$ cat src/rtl/cursor_ctrl_pkg.sv
// ---------------------------------------------------------------------------
// cursor_ctrl_pkg
// Shared definitions for the cursor controller slice.
//   - state_e   : movement FSM states (IDLE, WAIT_FRAME, APPLY)
//   - SCREEN_W/H: visible VGA area in pixels (640x480)
//   - ARROW_W/H : arrow sprite footprint in pixels (7x10)
//   - POS_SCALE : position sub-pixel scale (positions are in 1/10 pixel)
//   - POS_W     : width of the position outputs
// ---------------------------------------------------------------------------
package cursor_ctrl_pkg;

  typedef enum logic [1:0] {
    IDLE       = 2'd0,
    WAIT_FRAME = 2'd1,
    APPLY      = 2'd2
  } state_e;

  localparam int SCREEN_W  = 640;
  localparam int SCREEN_H  = 480;
  localparam int ARROW_W   = 7;
  localparam int ARROW_H   = 10;
  localparam int POS_SCALE = 10;
  localparam int POS_W     = 14;

endpackage

$ cat src/rtl/cursor_ctrl_frame_tick.sv
// ---------------------------------------------------------------------------
// frame_tick_det
// Produces a single clk-cycle tick at the start of vertical blanking.
// The condition (v_cnt == SCREEN_H && h_cnt == 0) is registered and its
// rising edge is taken, so the tick is one cycle long no matter how many
// clk cycles the pixel counters hold that value.
// Ports:
//   clk     : system clock
//   rst     : asynchronous active-high reset, clears the edge history
//   h_cnt_i : VGA horizontal pixel counter
//   v_cnt_i : VGA vertical line counter
//   tick_o  : one-cycle frame tick
// ---------------------------------------------------------------------------
module frame_tick_det
  import cursor_ctrl_pkg::*;
(
  input  logic       clk,
  input  logic       rst,
  input  logic [9:0] h_cnt_i,
  input  logic [9:0] v_cnt_i,
  output logic       tick_o
);

  logic cond_q;
  logic cond_prev_q;

  // Register the raw condition, then keep one cycle of history for the edge
  always_ff @(posedge clk or posedge rst) begin
    if (rst) begin
      cond_q      <= 1'b0;
      cond_prev_q <= 1'b0;
    end else begin
      cond_q      <= (v_cnt_i == 10'(SCREEN_H)) && (h_cnt_i == 10'd0);
      cond_prev_q <= cond_q;
    end
  end

  assign tick_o = cond_q & ~cond_prev_q;

endmodule

$ cat src/rtl/cursor_ctrl.sv
// ---------------------------------------------------------------------------
// cursor_ctrl
// Moves a mouse-style cursor from four held buttons, updating the position
// at most once per video frame (at the start of vertical blanking) so the
// overlay never sees the cursor jump during active video.
// Optional build macro: CURSOR_ACCEL_EN adds a held-frame counter that
// doubles / quadruples the step after 16 / 32 consecutive moving frames.
// Ports:
//   clk, rst                  : clock, asynchronous active-high reset
//   h_cnt, v_cnt              : VGA pixel / line counters
//   btn_up/down/left/right    : debounced level buttons
//   h_position, v_position    : cursor position in 1/10-pixel units
//   pos_update                : one-cycle pulse when the position changed
//   moving                    : high while the FSM is not idle
// ---------------------------------------------------------------------------
module cursor_ctrl
  import cursor_ctrl_pkg::*;
#(
  parameter int unsigned STEP   = POS_SCALE,
  parameter int unsigned H_MAX  = (SCREEN_W - ARROW_W) * POS_SCALE,
  parameter int unsigned V_MAX  = (SCREEN_H - ARROW_H) * POS_SCALE,
  parameter int unsigned H_INIT = (SCREEN_W / 2) * POS_SCALE,
  parameter int unsigned V_INIT = (SCREEN_H / 2) * POS_SCALE
)(
  input  logic             clk,
  input  logic             rst,
  input  logic [9:0]       h_cnt,
  input  logic [9:0]       v_cnt,
  input  logic             btn_up,
  input  logic             btn_down,
  input  logic             btn_left,
  input  logic             btn_right,
  output logic [POS_W-1:0] h_position,
  output logic [POS_W-1:0] v_position,
  output logic             pos_update,
  output logic             moving
);

  localparam logic [14:0] STEP15  = 15'(STEP);
  localparam logic [14:0] H_MAX15 = 15'(H_MAX);
  localparam logic [14:0] V_MAX15 = 15'(V_MAX);

  state_e           state_q, state_d;
  logic [POS_W-1:0] h_q, h_d, v_q, v_d;
  logic             pos_update_q, pos_update_d;
  logic             frame_tick;
  logic             any_btn;
  logic [14:0]      step;
  logic [14:0]      h_ext, v_ext, h_next, v_next;

  assign any_btn = btn_up | btn_down | btn_left | btn_right;

  frame_tick_det u_frame_tick (
    .clk     (clk),
    .rst     (rst),
    .h_cnt_i (h_cnt),
    .v_cnt_i (v_cnt),
    .tick_o  (frame_tick)
  );

`ifdef CURSOR_ACCEL_EN
  logic [5:0] hold_q, hold_d;

  // Step grows with the number of frames the cursor has been moving.
  // The count seen here is the value before this APPLY's increment.
  always_comb begin
    if (hold_q < 6'd16)      step = STEP15;
    else if (hold_q < 6'd32) step = STEP15 << 1;
    else                     step = STEP15 << 2;
  end

  // Held-frame counter: saturating increment per APPLY, cleared whenever
  // the FSM falls back to IDLE (clear wins over the increment)
  always_comb begin
    hold_d = hold_q;
    if (state_q == APPLY && hold_q != 6'd63) hold_d = hold_q + 6'd1;
    if (state_d == IDLE && state_q != IDLE)  hold_d = 6'd0;
  end

  always_ff @(posedge clk or posedge rst) begin
    if (rst) hold_q <= 6'd0;
    else     hold_q <= hold_d;
  end
`else
  assign step = STEP15;
`endif

  // Candidate positions for this cycle. Opposing buttons cancel on their
  // axis; 15-bit math lets the increment overflow H_MAX/V_MAX before the
  // clamp, and the decrement clamps to 0 instead of wrapping.
  always_comb begin
    h_ext = {1'b0, h_q};
    v_ext = {1'b0, v_q};

    h_next = h_ext;
    if (btn_right && !btn_left)
      h_next = ((h_ext + step) > H_MAX15) ? H_MAX15 : (h_ext + step);
    else if (btn_left && !btn_right)
      h_next = (h_ext < step) ? 15'd0 : (h_ext - step);

    v_next = v_ext;
    if (btn_down && !btn_up)
      v_next = ((v_ext + step) > V_MAX15) ? V_MAX15 : (v_ext + step);
    else if (btn_up && !btn_down)
      v_next = (v_ext < step) ? 15'd0 : (v_ext - step);
  end

  // Movement FSM: wait for a frame tick while any button is held, then
  // spend exactly one cycle committing the move
  always_comb begin
    state_d      = state_q;
    h_d          = h_q;
    v_d          = v_q;
    pos_update_d = 1'b0;
    case (state_q)
      IDLE: begin
        if (any_btn) state_d = WAIT_FRAME;
      end
      WAIT_FRAME: begin
        if (!any_btn)        state_d = IDLE;
        else if (frame_tick) state_d = APPLY;
      end
      APPLY: begin
        h_d          = h_next[POS_W-1:0];
        v_d          = v_next[POS_W-1:0];
        pos_update_d = (h_next != h_ext) || (v_next != v_ext);
        state_d      = any_btn ? WAIT_FRAME : IDLE;
      end
      default: begin
        state_d = IDLE;
      end
    endcase
  end

  always_ff @(posedge clk or posedge rst) begin
    if (rst) begin
      state_q      <= IDLE;
      h_q          <= POS_W'(H_INIT);
      v_q          <= POS_W'(V_INIT);
      pos_update_q <= 1'b0;
    end else begin
      state_q      <= state_d;
      h_q          <= h_d;
      v_q          <= v_d;
      pos_update_q <= pos_update_d;
    end
  end

  assign h_position = h_q;
  assign v_position = v_q;
  assign pos_update = pos_update_q;
  assign moving     = (state_q != IDLE);

endmodule

$ cat config.mk
export PLATFORM = ihp-sg13g2
export DESIGN_NAME = cursor_ctrl
export DESIGN_NICKNAME = d
export VERILOG_FILES = /design/src/rtl/cursor_ctrl_pkg.sv /design/src/rtl/cursor_ctrl_frame_tick.sv /design/src/rtl/cursor_ctrl.sv
export SDC_FILE = /design/constraint.sdc
export NUM_CORES = 1
export LEC_CHECK = 0
export ABC_CLOCK_PERIOD_IN_PS = 2300
export BUFFER_PORTS_ARGS = -buffer_cell sg13g2_buf_2
export CAP_MARGIN = 20
export CORE_MARGIN = 24
export CORE_UTILIZATION = 35
export CTS_CLUSTER_SIZE = 6
export DETAILED_ROUTE_END_ITERATION = 12
export PLACE_DENSITY_LB_ADDON = 0.08
export SYNTH_ARGS = -nofsm -noshare
export SYNTH_HDL_FRONTEND = slang
export SYNTH_SLANG_ARGS = --single-unit
$ cat constraint.sdc
create_clock -name clk -period 2.3 [get_ports clk]
set_clock_uncertainty 0.05 [all_clocks]
set_input_delay 0 -clock clk [delete_from_list [all_inputs] [get_ports clk]]
set_output_delay 0 -clock clk [all_outputs]
set_load 0.01 [all_outputs]
* Word-level counts from Yosys, hierarchy flattened *
Cells that the tools add are included.

word-level totals
  register bits after elaboration = 33
  RAM bits = 0
  memory bits (read-only) = 0
  output and inout port bits = 30
  memories = 0
  logic and storage cells = 54
  latch bits = 0
  bits of input ports = 26

operators by class
  shift-type cells = 0
  divide/modulo/power cells = 0
  equality and inequality tests = 7
  multiply operators = 0
  order comparisons = 4
  bitwise gates (word level) = 5
  muxes and demuxes = 14
  add/subtract/negate cells = 4
  reduce and logical (&&, ||, !) cells = 14

operators by type and width
  kind                                                              number
  two-way mux 15 bit                                                8
  adder 14 x 4 -> 15 bit (second input constant)                    2
  greater-than comparator 15 x 13 -> 1 bit (second input constant)  2
  inequality test 15 x 14 -> 1 bit                                  2
  subtractor 14 x 4 -> 15 bit (second input constant)               2
  less-than comparator 14 x 4 -> 1 bit (second input constant)      2
  == test 10 x 9 -> 1 bit (second input constant)                   1
  logical NOT 10 bit                                                1
  two-way mux 2 bit                                                 3
  one-hot mux 2 bit (3 select lines)                                1
  logical AND 1 bit                                                 5
  logical NOT 1 bit                                                 4
  inequality test 3 bit (second input constant)                     1
  OR 1 bit                                                          3
  == test 2 x 1 -> 1 bit (second input constant)                    1
  == test 2 bit (second input constant)                             1
  logical NOT 2 bit                                                 1
  two-way mux 1 bit                                                 2
  inequality test 2 bit (second input constant)                     1
  AND reduction 2 bit                                               1
  nonzero test 2 bit                                                1
  AND 1 bit                                                         1
  logical OR 1 bit                                                  1
  inverter 1 bit                                                    1

* Longest topological paths before layout *
  word-level depth = 7
  depth in mapped cells = 13
  mapped depth without buffers = 9

* By module *
Synthesis repeated with hierarchy kept, for this count alone.

unflattened totals
  cell total of the unflattened synthesis = 501
  area total of the unflattened synthesis = 6001.0 µm²

by module, submodules not included
  module          area each (µm²)  sequential area each (µm²)  times used  cells an instance
  cursor_ctrl     5785.1           1518.7                      1           488
  frame_tick_det  215.9            98.0                        1           13

* Worst setup path before layout *
No wires, ideal clock.

  path type = flip-flop to flip-flop
  from = register h_q[9], in the netlist h_position[9]
  to = register pos_update_q, in the netlist pos_update
  setup time = 0.127 ns
  arrival time = 1.530 ns
  slack = 0.593 ns
  cell stages (with the launch flop) = 14
  period minus slack after synthesis = 1.707 ns
  data required time = 2.123 ns
  path buffers = 4
  cells stage by stage = dfrbpq_1 buf_8 or2_1 buf_2 nor4_2 a221oi_1 buf_4 and2_1 buf_4 a221oi_1 and4_1 nand4_1 nor4_2 a21oi_1

between the ends
  longest elaborated chain between the ends = 7
  elaborated cells between the ends (all ways) = 11
  those cells by class = add/sub (2); order compare (2); eq/ne (1); mux (5); reduce/logical (1)

RTL lines
  element                                                                                line                                  source
  start: declaration                                                                     cursor_ctrl.sv:44                     logic [POS_W-1:0] h_q, h_d, v_q, v_d;
  start signal: assignment                                                               cursor_ctrl.sv:138                    h_q <= POS_W'(H_INIT);
  adder 14 x 4 -> 15 bit (tied with other cells)                                         cursor_ctrl.sv:97                     h_next = ((h_ext + step) > H_MAX15) ? H_MAX15 : (h_ext + step);
  greater-than comparator 15 x 13 -> 1 bit / two-way mux 15 bit (equally long branches)  cursor_ctrl.sv:97, cursor_ctrl.sv:99
  two-way mux 15 bit (on tied branches)                                                  cursor_ctrl.sv:97, cursor_ctrl.sv:98
  two-way mux 15 bit                                                                     cursor_ctrl.sv:96                     if (btn_right && !btn_left)
  inequality test 15 x 14 -> 1 bit (*)                                                   cursor_ctrl.sv:126                    pos_update_d = (h_next != h_ext) || (v_next != v_ext);
  logical OR 1 bit (*)                                                                   cursor_ctrl.sv:126
  two-way mux 1 bit (*)                                                                  cursor_ctrl.sv:115                    case (state_q)
  named net pos_update_d                                                                 cursor_ctrl.sv:45                     logic pos_update_q, pos_update_d;
  end signal: assignment                                                                 cursor_ctrl.sv:145                    pos_update_q <= pos_update_d;
  end: declaration                                                                       cursor_ctrl.sv:45

The timed path passes the listed nets; every way through them passes the cells marked *.
A chain may end at the register's enable or synchronous reset.

* Worst setup path after layout *
  from = register v_q[8], in the netlist v_position[8]
  to = register pos_update_q, in the netlist pos_update

between the ends
  longest elaborated chain between the ends = 7
  elaborated cells between the ends (all ways) = 11
  those cells by class = add/sub (2); order compare (2); eq/ne (1); mux (5); reduce/logical (1)

RTL lines
  element                                                                                line                                    source
  start: declaration                                                                     cursor_ctrl.sv:44
  start signal: assignment                                                               cursor_ctrl.sv:139                      v_q <= POS_W'(V_INIT);
  start signal: assignment                                                               cursor_ctrl.sv:144                      v_q <= v_d;
  adder 14 x 4 -> 15 bit (tied with other cells)                                         cursor_ctrl.sv:103                      v_next = ((v_ext + step) > V_MAX15) ? V_MAX15 : (v_ext + step);
  greater-than comparator 15 x 13 -> 1 bit / two-way mux 15 bit (equally long branches)  cursor_ctrl.sv:103, cursor_ctrl.sv:105
  two-way mux 15 bit (on tied branches)                                                  cursor_ctrl.sv:103, cursor_ctrl.sv:104
  two-way mux 15 bit                                                                     cursor_ctrl.sv:102                      if (btn_down && !btn_up)
  inequality test 15 x 14 -> 1 bit (*)                                                   cursor_ctrl.sv:126
  logical OR 1 bit (*)                                                                   cursor_ctrl.sv:126
  two-way mux 1 bit (*)                                                                  cursor_ctrl.sv:115
  named net pos_update_d                                                                 cursor_ctrl.sv:45

Marks and branches as above.

==> flow_metrics.py <==
metrics = {
    "routing": {
        "wl_metal4_um": 714,
        "metal3_length_um": 9895,
        "antenna_left": 0,
        "num_vias": 4245,
        "wl_metal2_um": 8313,
        "detail_route.wl_per_cell_um": 30.40,
        "drc": 0,
        "drt_wl_total_um": 18970,
        "via_per_inst": 6.803,
        "drt_pass1_iterations": 4,
        "drtIter0Drc": 208,
        "highest_layer": "Metal5",
    },
    "clock_network": {
        "cts_tree": "done",
        "numCtsBuffers": 9,
        "cts_buffer_depth": 2,
        "clk_pin_slew_ns": 0.04,
        "hold_buffers": 7,
        "cts_sinks": 33,
        "htreeDepth": 3,
        "cts_setup_buffers": 0,
        "cts_root_buf": "buf_4",
        "clk_latency_ns": 0.24,
        "ctsResizeCount": 0,
    },
    "yosys": {
        "ys_seq_area_frac": 0.2422,
        "synthesis.nets": 578,
        "synth.cell_area_sq_um": 6675,
        "postSynthAreaPerCell_sq_um": 12.09,
        "ys_types": 36,
        "ys_ff_latch": 33,
        "ys_warn_count": 1,
        "syn_inst": 552,
    },
    "sta": {
        "fin_crit_sh": 0.9167,
        "finalMaxSlewViolations": 0,
        "drv_fanout": 0,
        "hold_violations": 0,
        "setup_violations": 0,
        "timing.setup.tns_ns": 0,
        "rsz0062_at_grt": "no",
        "tightestPinTransition_ns": 0.4755,
        "finalCriticalPeriod_ns": 2.108,
        "max_clock_freq_mhz": 474.3,
        "slew_headroom": 0.8104,
    },
    "placed_design": {
        "hpwl_um": 15410,
        "gp_congestion": 0.5767,
        "port_buffers": 55,
    },
    "finish": {
        "drive_above_1_share": 0.1330,
        "final_util": 0.3920,
        "nets": 645,
        "syn2layout_area_growth_pct": 7.040,
        "n_antenna_cell": 0,
    },
    "die": {
        "core_sq_um": 18230,
        "boundaryPins": 56,
        "die_h_um": 186.1,
        "start_util": 0.3663,
        "die-area_sq_um": 34630,
        "num_tap_cells": 0,
        "rows": 35,
        "die_w_um": 186.1,
    },
    "worst_setup_path": {
        "start_kind": "flop",
        "criticalPathCategory": "reg2reg",
        "worstPathArrival_ns": 2.17,
        "crit_required_ns": 2.36,
        "critPathMaxFanout": 8,
        "endpoint_kind": "flop",
    },
    "grt": {
        "antenna_found_initial": 0,
        "grt_max_degree": 9,
        "grt_use_total": 0.07551,
        "grt_pass1_wl_um": 29510,
        "grt_pass1_vias": 4418,
        "grt-ovfl-total": 0,
    },
    "outcome": {
        "outcome": "completed",
    },
    "run": {
        "cap_violations": 0,
    },
    "pwr": {
        "powerDensity_nw_per_um2": 177.3,
        "ir_drop_uv": 2058,
        "p_leak_nw": 708.9,
    },
    "min_path": {
        "hold_class": "in2reg",
    },
}
flip-flops by register name, indices dropped and copies added, names as in the netlist:
name and cells:
pos_update 1, v_position 14, state_q 2, h_position 14, u_frame_tick.cond_prev_q 1, u_frame_tick.cond_q 1
critical path, cell delays in order, from the launching register on:
cell and delay (ns):
dfrbpq_1 0.28, nand2b_1 0.24, or4_1 0.36, nand2b_2 0.20, nand3_1 0.12, nand3_1 0.11
nor4_2 0.15, nand4_1 0.22, nor4_2 0.18, a21oi_1 0.09
Yosys cell counts:
| cell | count | area [sq um] |
|---|---|---|
| nor2_1 | 45 | 326.6 |
| nor3_1 | 20 | 181.4 |
| a21oi_1 | 42 | 381.0 |
| nor2b_2 | 2 | 25.40 |
| buf_1 | 19 | 137.9 |
| xnor2_1 | 1 | 14.52 |
| and2_1 | 11 | 99.79 |
| nor2_2 | 3 | 32.66 |
| mux2_1 | 4 | 72.58 |
| nand4_1 | 16 | 174.2 |
| nand2b_2 | 3 | 43.55 |
| or2_1 | 6 | 54.43 |
| buf_4 | 15 | 217.7 |
| a21oi_2 | 3 | 43.55 |
| nand2_2 | 1 | 10.89 |
| and3_1 | 2 | 25.40 |
| buf_8 | 8 | 188.7 |
| nand2_1 | 39 | 283.0 |
| and4_1 | 6 | 87.09 |
| or3_1 | 6 | 76.20 |
| nor2b_1 | 17 | 154.2 |
| nand3_1 | 27 | 244.9 |
| or4_1 | 4 | 58.06 |
| o21ai_1 | 71 | 644.1 |
| nand2b_1 | 21 | 190.5 |
| a221oi_1 | 17 | 246.8 |
| a21o_1 | 12 | 152.4 |
| dfrbpq_1 | 33 | 1617 |
| nor3_2 | 1 | 16.33 |
| nor4_2 | 4 | 87.09 |
| nand3b_1 | 3 | 38.10 |
| nor4_1 | 18 | 196.0 |
| a22oi_1 | 18 | 195.3 |
| inv_2 | 1 | 7.258 |
| inv_1 | 36 | 196.0 |
| buf_2 | 17 | 154.2 |
per-stage QoR:
step | cell area [sq um] | worst slack [ns] | power, mW | hold WS, ns | std cells
6_report | 7145 | 0.1916 | 1.267 | 0.05274 | 624
3_5_place_dp | 6862 | 0.2220 | 0.9501 | 0.1414 | 601
5_1_grt | 7145 | 0.02453 | 1.322 | 0.07840 | 624
2_1_floorplan | 6675 | 0.5930 | 0.8982 | 0.06116 | 552
4_1_cts | 7145 | 0.1980 | 1.272 | 0.05011 | 624
3_3_place_gp | 6862 | 0.1875 | 0.9516 | 0.1391 | 601
per-layer routing:
metal	vias to the layer above	global-route usage
Metal1	2111	-
Metal2	2000	0.1613
Metal3	132	0.1406
Metal4	2	0.001829
Metal5	-	0
final timing paths:
check / startpoint / end / slack [ns] / depth (start not counted)
hold / removal: btn_left / state_q[1] / 0.05 / 3
setup reg to reg: v_position[8] / pos_update / 0.19 / 9
max in group asynchronous: rst / h_position[7] / 1.58 / 4
min in group asynchronous: rst / v_position[2] / 0.10 / 2
setup / recovery: v_position[8] / pos_update / 0.19 / 9
hold reg to reg: u_frame_tick.cond_q / u_frame_tick.cond_prev_q / 0.16 / 0
where the power goes:
| part | switching (mW) | total [mW] | internal (mW) |
|---|---|---|---|
| combinational | 0.110 | 0.183 | 0.0729 |
| sequential | 0.0108 | 0.764 | 0.754 |
| clock | 0.166 | 0.319 | 0.153 |
cell usage in the layout, fill, tap and decap left out, types with 21 or more instances in the layout:
cell type / instances
nand2_1: 39
a21oi_1: 42
nand2b_1: 21
buf_1: 52
dfrbpq_1: 33
o21ai_1: 71
buf_2: 56
nor2_1: 45
inv_1: 43
nand3_1: 27
kinds of logic after synthesis:
kind of cell,Yosys count,share of synthesized area
and+or+nand+nor,255,0.3605
AOI/OAI and AO/OA,163,0.2492
buffers and inverters,96,0.1351
DFF,33,0.2422
muxes,4,0.01087
xor gates and xnor gates,1,0.002175
cell type report:
class	count	area, sq um
timing repair buffer	115	999.7
sequential	33	1617
clock inverter	7	38.10
clock buffer	9	130.6
inverter	37	203.2
fill	1242	11080
multi-input combinational	423	4157
(Power assumes the default switching activity.)
